### src/rtl/disp_pkg.sv
// disp_pkg: shared constants, the display word layout and the leading-zero
// helper used by the hex display scanner.
package disp_pkg;

    localparam int NDIG        = 4;
    localparam int NIB_W       = 4;
    localparam int IDX_W       = 2;
    localparam int HEX_W       = NDIG * NIB_W;
    localparam int DIV_DEFAULT = 50000;
    localparam int GAP_DEFAULT = 500;

    localparam logic [NDIG-1:0] AN_OFF = 4'b1111;

    // One complete display word: four nibbles, four decimal points, four blanks.
    typedef struct packed {
        logic [HEX_W-1:0] hex;
        logic [NDIG-1:0]  pt;
        logic [NDIG-1:0]  le;
    } disp_word_t;

    // True when digit idx is a leading zero: idx is not the rightmost digit
    // and every nibble from the leftmost digit down to idx is zero.
    function automatic logic leading_zero(input logic [HEX_W-1:0] hexWord,
                                          input logic [IDX_W-1:0] idx);
        logic allZero;
        allZero = 1'b1;
        for (int d = 0; d < NDIG; d++) begin
            if ((d >= int'(idx)) && (hexWord[d*NIB_W +: NIB_W] != '0)) begin
                allZero = 1'b0;
            end
        end
        return allZero && (idx != '0);
    endfunction

endpackage

### src/rtl/scan_tick_gen.sv
// scan_tick_gen: per-slot cycle counter for the display scanner. Reports the
// last cycle of each slot (wrap) and the trailing anti-ghosting window (blank).
module scan_tick_gen #(
    parameter int DIV = 4,
    parameter int GAP = 1,
    localparam int CNT_W = (DIV > 1) ? $clog2(DIV) : 1
) (
    input  logic i_clk,
    input  logic i_rst_n,
    output logic o_wrap,
    output logic o_blank
);

    localparam logic [CNT_W-1:0] LAST   = CNT_W'(DIV - 1);
    localparam logic [31:0]      ON_LEN = 32'(DIV - GAP);

    logic [CNT_W-1:0] r_cnt;

    // Slot counter: runs 0..DIV-1 and wraps back to 0.
    always_ff @(posedge i_clk or negedge i_rst_n) begin
        if (!i_rst_n) begin
            r_cnt <= '0;
        end else if (r_cnt == LAST) begin
            r_cnt <= '0;
        end else begin
            r_cnt <= r_cnt + CNT_W'(1);
        end
    end

    assign o_wrap  = (r_cnt == LAST);
    assign o_blank = (32'(r_cnt) >= ON_LEN);

endmodule

### src/rtl/hex_disp_scanner.sv
// hex_disp_scanner: time-multiplexed scan driver for a 4-digit common-anode
// 7-segment display feeding an MC14495 decoder. New words are double-buffered
// and only swapped in at a frame boundary so the display never tears.
// Optional feature: define LZ_BLANK_EN for leading-zero blanking.
module hex_disp_scanner
    import disp_pkg::*;
#(
    parameter int DIV = DIV_DEFAULT,
    parameter int GAP = GAP_DEFAULT
) (
    input  logic              clk,
    input  logic              rst_n,
    input  logic              load,
    input  logic [HEX_W-1:0]  hex_in,
    input  logic [NDIG-1:0]   pt_in,
    input  logic [NDIG-1:0]   le_in,
    output logic              upd_done,
    output logic              pend,
    output logic [NIB_W-1:0]  hex,
    output logic              point,
    output logic              LE,
    output logic [NDIG-1:0]   AN
);

    logic             w_wrap;
    logic             w_blank;
    logic             w_boundary;
    logic             w_leSel;
    disp_word_t       w_newWord;

    logic [IDX_W-1:0] r_idx;
    disp_word_t       r_pending;
    disp_word_t       r_shadow;
    logic             r_pend;
    logic             r_updDone;
    logic [NDIG-1:0]  r_an;
    logic [NIB_W-1:0] r_hex;
    logic             r_point;
    logic             r_le;

    scan_tick_gen #(
        .DIV (DIV),
        .GAP (GAP)
    ) u_tick (
        .i_clk   (clk),
        .i_rst_n (rst_n),
        .o_wrap  (w_wrap),
        .o_blank (w_blank)
    );

    assign w_boundary = w_wrap && (r_idx == IDX_W'(NDIG - 1));
    assign w_newWord  = {hex_in, pt_in, le_in};

`ifdef LZ_BLANK_EN
    assign w_leSel = r_shadow.le[r_idx] | leading_zero(r_shadow.hex, r_idx);
`else
    assign w_leSel = r_shadow.le[r_idx];
`endif

    // Digit index steps to the next digit whenever a slot ends.
    always_ff @(posedge clk or negedge rst_n) begin
        if (!rst_n) begin
            r_idx <= '0;
        end else if (w_wrap) begin
            r_idx <= r_idx + IDX_W'(1);
        end
    end

    // Double buffer: frame boundary moves pending into shadow using the old
    // pending value; a load in the same cycle refills pending and keeps pend set.
    always_ff @(posedge clk or negedge rst_n) begin
        if (!rst_n) begin
            r_pending <= '0;
            r_shadow  <= '0;
            r_pend    <= 1'b0;
            r_updDone <= 1'b0;
        end else begin
            r_updDone <= 1'b0;
            if (w_boundary && r_pend) begin
                r_shadow  <= r_pending;
                r_pend    <= 1'b0;
                r_updDone <= 1'b1;
            end
            if (load) begin
                r_pending <= w_newWord;
                r_pend    <= 1'b1;
            end
        end
    end

    // Registered decoder/anode drive; during the gap the anodes are off and
    // the nibble and point simply hold.
    always_ff @(posedge clk or negedge rst_n) begin
        if (!rst_n) begin
            r_an    <= AN_OFF;
            r_le    <= 1'b1;
            r_hex   <= '0;
            r_point <= 1'b0;
        end else if (w_blank) begin
            r_an    <= AN_OFF;
            r_le    <= 1'b1;
        end else begin
            r_an    <= ~(NDIG'(1) << r_idx);
            r_hex   <= r_shadow.hex[r_idx*NIB_W +: NIB_W];
            r_point <= r_shadow.pt[r_idx];
            r_le    <= w_leSel;
        end
    end

    assign upd_done = r_updDone;
    assign pend     = r_pend;
    assign hex      = r_hex;
    assign point    = r_point;
    assign LE       = r_le;
    assign AN       = r_an;

endmodule

### config.mk
export PLATFORM = asap7
export DESIGN_NAME = hex_disp_scanner
export DESIGN_NICKNAME = d
export VERILOG_FILES = /design/src/rtl/disp_pkg.sv /design/src/rtl/scan_tick_gen.sv /design/src/rtl/hex_disp_scanner.sv
export SDC_FILE = /design/constraint.sdc
export NUM_CORES = 1
export LEC_CHECK = 0
export ABC_CLOCK_PERIOD_IN_PS = 535
export BUFFER_PORTS_ARGS = -buffer_cell BUFx2_ASAP7_75t_R
export CAP_MARGIN = 20
export CORE_UTILIZATION = 59
export CORNER = WC
export DETAILED_ROUTE_END_ITERATION = 8
export PLACE_DENSITY = 0.8
export SETUP_SLACK_MARGIN = 30.0
export SYNTH_ARGS = -nofsm -noshare
export SYNTH_HDL_FRONTEND = slang
export SYNTH_SLANG_ARGS = --single-unit
### constraint.sdc
# times in ps, capacitances in fF
create_clock -name clk -period 535 [get_ports clk]
set_input_delay 53.5 -clock clk [delete_from_list [all_inputs] [get_ports clk]]
set_output_delay 53.5 -clock clk [all_outputs]
set_load 5 [all_outputs]
==> out/metrics.yaml, run 1 <==
status:
  status: "finished, final reports clean"
cells_and_area:
  regArea_sq_um: 29.6
  drive_gt1_share_pct: 34.4
  synthToLayoutAreaGrowth_pct: 18.8
  final_cell_mix: "84 x BUFx2, 78 x DFFASRHQNx1, 78 x TIEHIx1, 67 x INVx1, 36 x OR4x1"
  multi_input_area_sq_um: 19.9
  nets: 530
  nFillCells: 463
  num_antenna_cells: 0
  final_common_cell: "BUFx2"
synth:
  synth_seq_cells: 78
  syn_area_sq_um: 54.3
  ys_seq_area_share_pct: 54.4
  synth.top_cells.by_area: "DFFASRHQNx1 54%, OR4x1 6.8%, OA21x2 5.6%"
  syn_inst: 364
  synth-async-reset-ratio_pct: 100
  synth.top_cell.area_share_pct: 54.4
  yosys_warnings: 1
  synth_top_area_cell: "DFFASRHQNx1"
  syn_avg_cell_area_sq_um: 0.149
  synth_cell_type_count: 25
  synth_ff_type: "DFFASRHQNx1"
worst_setup_path:
  critPathBufInv: 1
  critical_path_class: "reg -> reg"
  critPathMostFrequentCell: "OR4x1"
  critPathLaunchType: "flip-flop"
  slowest_delay_ps: 129
  crit_chain: "OR4x1, OR4x1, BUFx2, OR4x1, OA21x2"
  end_kind: "flip-flop"
  crit_required_ps: 624
  reg2reg_depth: 5
  cp.arrival_ps: 554
  cp_top_family: "simple AND/OR/NAND/NOR gates"
  cpMaxStageDelayCell: "DFFASRHQNx1"
  cp_max_fo: 16
  crit_cells: 5
worst_hold_path:
  hold_path.class: "in -> async"
route:
  wl_per_cell_um: 1.59
  antenna_left: 0
  drc_errors: 0
  vias: 3647
  drtIter0Drc: 137
  first_pass_iters: 2
  wl_um: 917
  vias_per_cell: 6.33
floorplan:
  die_height_um: 11.6
  coreArea_sq_um: 90.3
  rows: 35
  design.die.area_sq_um: 134
  initial_core_util_pct: 60.2
  io_pins: 39
  die_x_um: 11.6
power:
  powerDensity_nw_per_um2: 2750
  p_leak_nw: 649
  peakVddDrop_uv: 1230
sta:
  finalCritPeriodShare_pct: 87.0
  slew_headroom_pct: 12.7
  fmax_mhz: 2150
  hold-worst-slack_ps: 25.6
  worst_pin_slew_ps: 279
  skew_ps: 10.4
  slew_viol_final: 0
  hold_violations: 0
  rsz0062_at_grt: "false"
  setup_tns_ps: 0
  setup_viol_count_final: 0
  fin_crit_ps: 465
global_routing:
  grt_overflow: 0
  grt_max_degree: 47
  grt_pass1_wl_um: 1520
  gr-usage-all-layers_pct: 8.69
  grt_pass1_vias: 3355
clock_network:
  cts_setup_buffers: 0
  root_buffer: "BUFx2"
  clk_path_buf_depth: 2
  cts-buffers-inserted: 9
  cts-htree-levels: 3
  post_cts_resized: 0
  tritoncts: "built"
  cts_sinks: 78
  clkTransAtPathRegs_ps: 54
  clock_latency_ps: 97
place:
  gp_congestion: 0.532
  post-dp-hpwl_um: 647
  port_buffers: 38
flow_run:
  max_cap_violations: 0
[power breakdown]
group          internal [mW]  leakage, nW  switching [mW]  total [mW]
registers             0.0904          163         0.00102      0.0916
clock network         0.0231         16.0          0.0416      0.0647
logic                0.00902          470          0.0120      0.0215
[synthesized netlist by cell type (2+ instances only)]
master and n:
OA211x2 14, OR4x1 36, INVx1 67, NOR2x1 4
XOR2x2 7, NAND2x1 14, AND2x2 27, NOR3x1 2
AND3x1 3, XNOR2x2 3, BUFx2 15, AOI211x1 2
OA21x2 30, OR2x2 2, OR3x1 14, AO21x1 25
DFFASRHQNx1 78, BUFx3 9, OAI21x1 6
[kinds of logic (layout without fill, tap and decap cells)]
family | count (synthesis) | count (layout) | synth area share (%)
and+or+nand+nor | 107 | 107 | 19.1
buffers and inverters | 91 | 156 | 8.85
DFF | 78 | 78 | 54.4
AOI/OAI and AO/OA | 77 | 77 | 14.6
xor gates and xnor gates | 10 | 10 | 2.95
other | 1 | 78 | 0.0805
[sequential cells by signal, summed over array words and instances (netlist names)]
signal and count:
u_tick.r_cnt 16, point 1, AN 4, r_idx 2, upd_done 1, r_pending 24, r_shadow 24, hex 4
pend 1, LE 1
[final cells by class]
type | count | share of cell area, %
flip-flops and latches | 78 | 45.8
multi-input cells | 194 | 30.8
repair buffers | 75 | 8.62
tie cells | 78 | 5.28
inverters | 67 | 4.54
well taps | 70 | 3.16
clock buffers | 13 | 1.63
clock inverters | 1 | 0.135
[what timing repair did]
action | CTS | global route
hold endpoints to repair | 48 | 18
setup endpoints to repair | 0 | 0
hold buffers | 9 | 17
[worst reg2reg max path, stage by stage, from the launching register on]
cell and delay (ps):
DFFASRHQNx1 129, OR4x1 80, OR4x1 87, BUFx2 71
OR4x1 66, OA21x2 29
[stage by stage]
step                power (mW)  utilization (%)  instance area (sq um)  std cells  setup WS [ps]
floorplan                0.107                -                   57.7        441           80.8
global placement         0.113             68.1                   61.5        536           82.3
detailed placement       0.113             68.1                   61.5        536           75.4
CTS                      0.176             70.1                   63.3        559           68.7
global route             0.185             71.5                   64.6        576           55.3
finish                   0.178             71.5                   64.6        576           69.7
[routing by layer]
metal / global-route usage, % / wire (um) / part of all wire [%] / up-vias
M5: 3.12 / 27 / 2.9 / 0
M3: 17.6 / 469 / 51 / 220
M6: 0 / 0 / 0 / 0
M7: 0 / 0 / 0 / -
M1: - / - / - / 1393
M4: 2.63 / 92 / 10 / 28
M2: 19.5 / 327 / 36 / 2006
[worst paths after layout]
check / from / to / slack [ps]
max: u_tick.r_cnt[0]$_DFF_PN0_ / r_shadow[6]$_DFFE_PN0P_ / 70
min: rst_n / r_pending[16]$_DFFE_PN0P_ / 26
min in group clk: hex_in[11] / r_pending[19]$_DFFE_PN0P_ / 27
max in group asynchronous: rst_n / r_pending[23]$_DFFE_PN0P_ / 337
max reg2reg: u_tick.r_cnt[0]$_DFF_PN0_ / r_shadow[6]$_DFFE_PN0P_ / 70
min reg2reg: pend$_DFFE_PN0P_ / pend$_DFFE_PN0P_ / 93
No activity file was read; power rests on OpenSTA's default activity.
==> inputs of run 2 (changes only) <==
- ABC_CLOCK_PERIOD_IN_PS: 535 -> 430
- BUFFER_PORTS_ARGS: -buffer_cell BUFx2_ASAP7_75t_R -> default
- CORE_UTILIZATION: 59 -> 35
- DONT_BUFFER_PORTS: default -> 1
- PLACE_DENSITY: 0.8 -> 0.5
- clock period: 535 -> 430 ps (I/O delays scaled with it)
==> run 2 against run 1 <==
Compared with the run above: maximum frequency grew 12%; worst setup slack lost 56 ps; register-to-register slack lost 56 ps; critical path depth is the same; global-route usage shrank 2.4 points; count of clock-buffer cells in the layout shrank 2; largest power group unchanged; die area grew 55%.
==> out/metrics.yaml, run 2 (same netlist as run 1, synthesis figures left out) <==
route:
  drc_errors: 0
  vias: 3668
  antenna_left: 0
  drtIter0Drc: 108
  first_pass_iters: 3
  vias_per_cell: 6.01
  wl_per_cell_um: 1.70
  wl_um: 1040
cells_and_area:
  final_common_cell: "BUFx2"
  drive_gt1_share_pct: 36.3
  top_regs: "r_pending x24, r_shadow x24, u_tick.r_cnt x16"
  num_antenna_cells: 0
  nFillCells: 802
  synthToLayoutAreaGrowth_pct: 23.2
  nets: 547
  final_cell_mix: "80 x BUFx2, 78 x DFFASRHQNx1, 78 x TIEHIx1, 67 x INVx1, 35 x OR4x1"
worst_setup_path:
  cp_top_family: "simple AND/OR/NAND/NOR gates"
  crit_chain: "BUFx3, OR5x1, OR4x1, OR3x1, XOR2x2"
  cp_max_fo: 3
  critical_path_class: "reg -> reg"
  critPathBufInv: 1
  end_kind: "flip-flop"
  crit_required_ps: 493
  critPathLaunchType: "flip-flop"
  slowest_delay_ps: 96
  cpMaxStageDelayCell: "DFFASRHQNx1"
  cp.arrival_ps: 479
global_routing:
  grt_pass1_wl_um: 1670
  gr-usage-all-layers_pct: 6.29
  grt_overflow: 0
  grt_pass1_vias: 3502
  grt_max_degree: 43
floorplan:
  rows: 45
  coreArea_sq_um: 151
  io_pins: 39
  design.die.area_sq_um: 209
  die_height_um: 14.5
  die_x_um: 14.5
  initial_core_util_pct: 36.0
sta:
  setup_viol_count_final: 0
  rsz0062_at_grt: "true"
  slew_viol_final: 0
  hold_violations: 0
  fin_crit_ps: 417
  skew_ps: 5.56
  worst_pin_slew_ps: 155
  fmax_mhz: 2400
  finalCritPeriodShare_pct: 96.9
  slew_headroom_pct: 51.4
  fin_ws_ps: 13.3
status:
  status: "finished, final reports clean"
place:
  port_buffers: 0
  dp_slack_ps: 11.1
  gp_congestion: 0.530
  post-dp-hpwl_um: 680
power:
  p_leak_nw: 714
  peakVddDrop_uv: 1140
  powerDensity_nw_per_um2: 3350
  finalPower_uw: 224
flow_run:
  max_cap_violations: 0
worst_hold_path:
  hold_path.class: "in -> reg"
clock_network:
  cts_sinks: 78
  cts-htree-levels: 3
  clkTransAtPathRegs_ps: 31
  clock_latency_ps: 91
  cts-buffers-inserted: 9
  clk_path_buf_depth: 2
  root_buffer: "BUFx4"
  tritoncts: "built"
[run 2: repair_timing]
item,in CTS,in global routing
setup buffers,3,5
endpoints found under the hold margin,102,11
pin swaps,9,1
setup endpoints to repair,32,45
hold buffers,52,4
gates cloned,0,1
[run 2: stage by stage]
step                      cells  TNS [ps]  hold WS, ps  utilization, %  area, sq um
after detailed placement    534         0         15.4            40.1         60.5
after floorplan             441     -17.6        0.158               -         57.9
after global placement      534         0         15.8            40.1         60.5
final                       610         0         7.69            44.4         66.9
after global routing        610         0         1.71            44.4         66.9
after CTS                   600         0        0.798            43.7         66.0
[run 2: metal layers]
layer	GRT usage (%)	wire length (um)
M3	12.2	506
M7	0	0
M6	0	0
M2	13.9	431
M4	1.70	50
M5	3.16	50
[run 2: worst register-to-register path, delay by kind of cell, from the launching register on]
kind	cells	stage delay, ps
AND/OR/NAND/NOR	3	206
flip-flops	1	96
XOR/XNOR	1	50
buffers and inverters	1	37
[run 2: final timing paths]
path,start,end,slack (ps),cells past startpoint
setup / recovery,u_tick.r_cnt[0]$_DFF_PN0_,u_tick.r_cnt[10]$_DFF_PN0_,13,5
hold / removal,load,r_pending[13]$_DFFE_PN0P_,8,3
setup reg to reg,u_tick.r_cnt[0]$_DFF_PN0_,u_tick.r_cnt[10]$_DFF_PN0_,13,5
hold reg to reg,pend$_DFFE_PN0P_,pend$_DFFE_PN0P_,97,1
max in group asynchronous,rst_n,hex[3]$_DFFE_PN0N_,297,5
min in group asynchronous,rst_n,r_shadow[7]$_DFFE_PN0P_,28,4
[run 2: cell type report]
cell class	instances	area (sq um)	share of cell area [%]
tie	78	3.41	5.10
timing repair buffer	92	7.41	11.1
clock buffer	11	1.06	1.59
tap	90	2.62	3.92
multi-input combinational	194	19.9	29.8
sequential	78	29.6	44.2
inverter	67	2.93	4.38
[run 2: power breakdown]
part           switching (mW)  internal (mW)
registers             0.00127          0.113
logic                  0.0147         0.0117
clock network          0.0498         0.0330
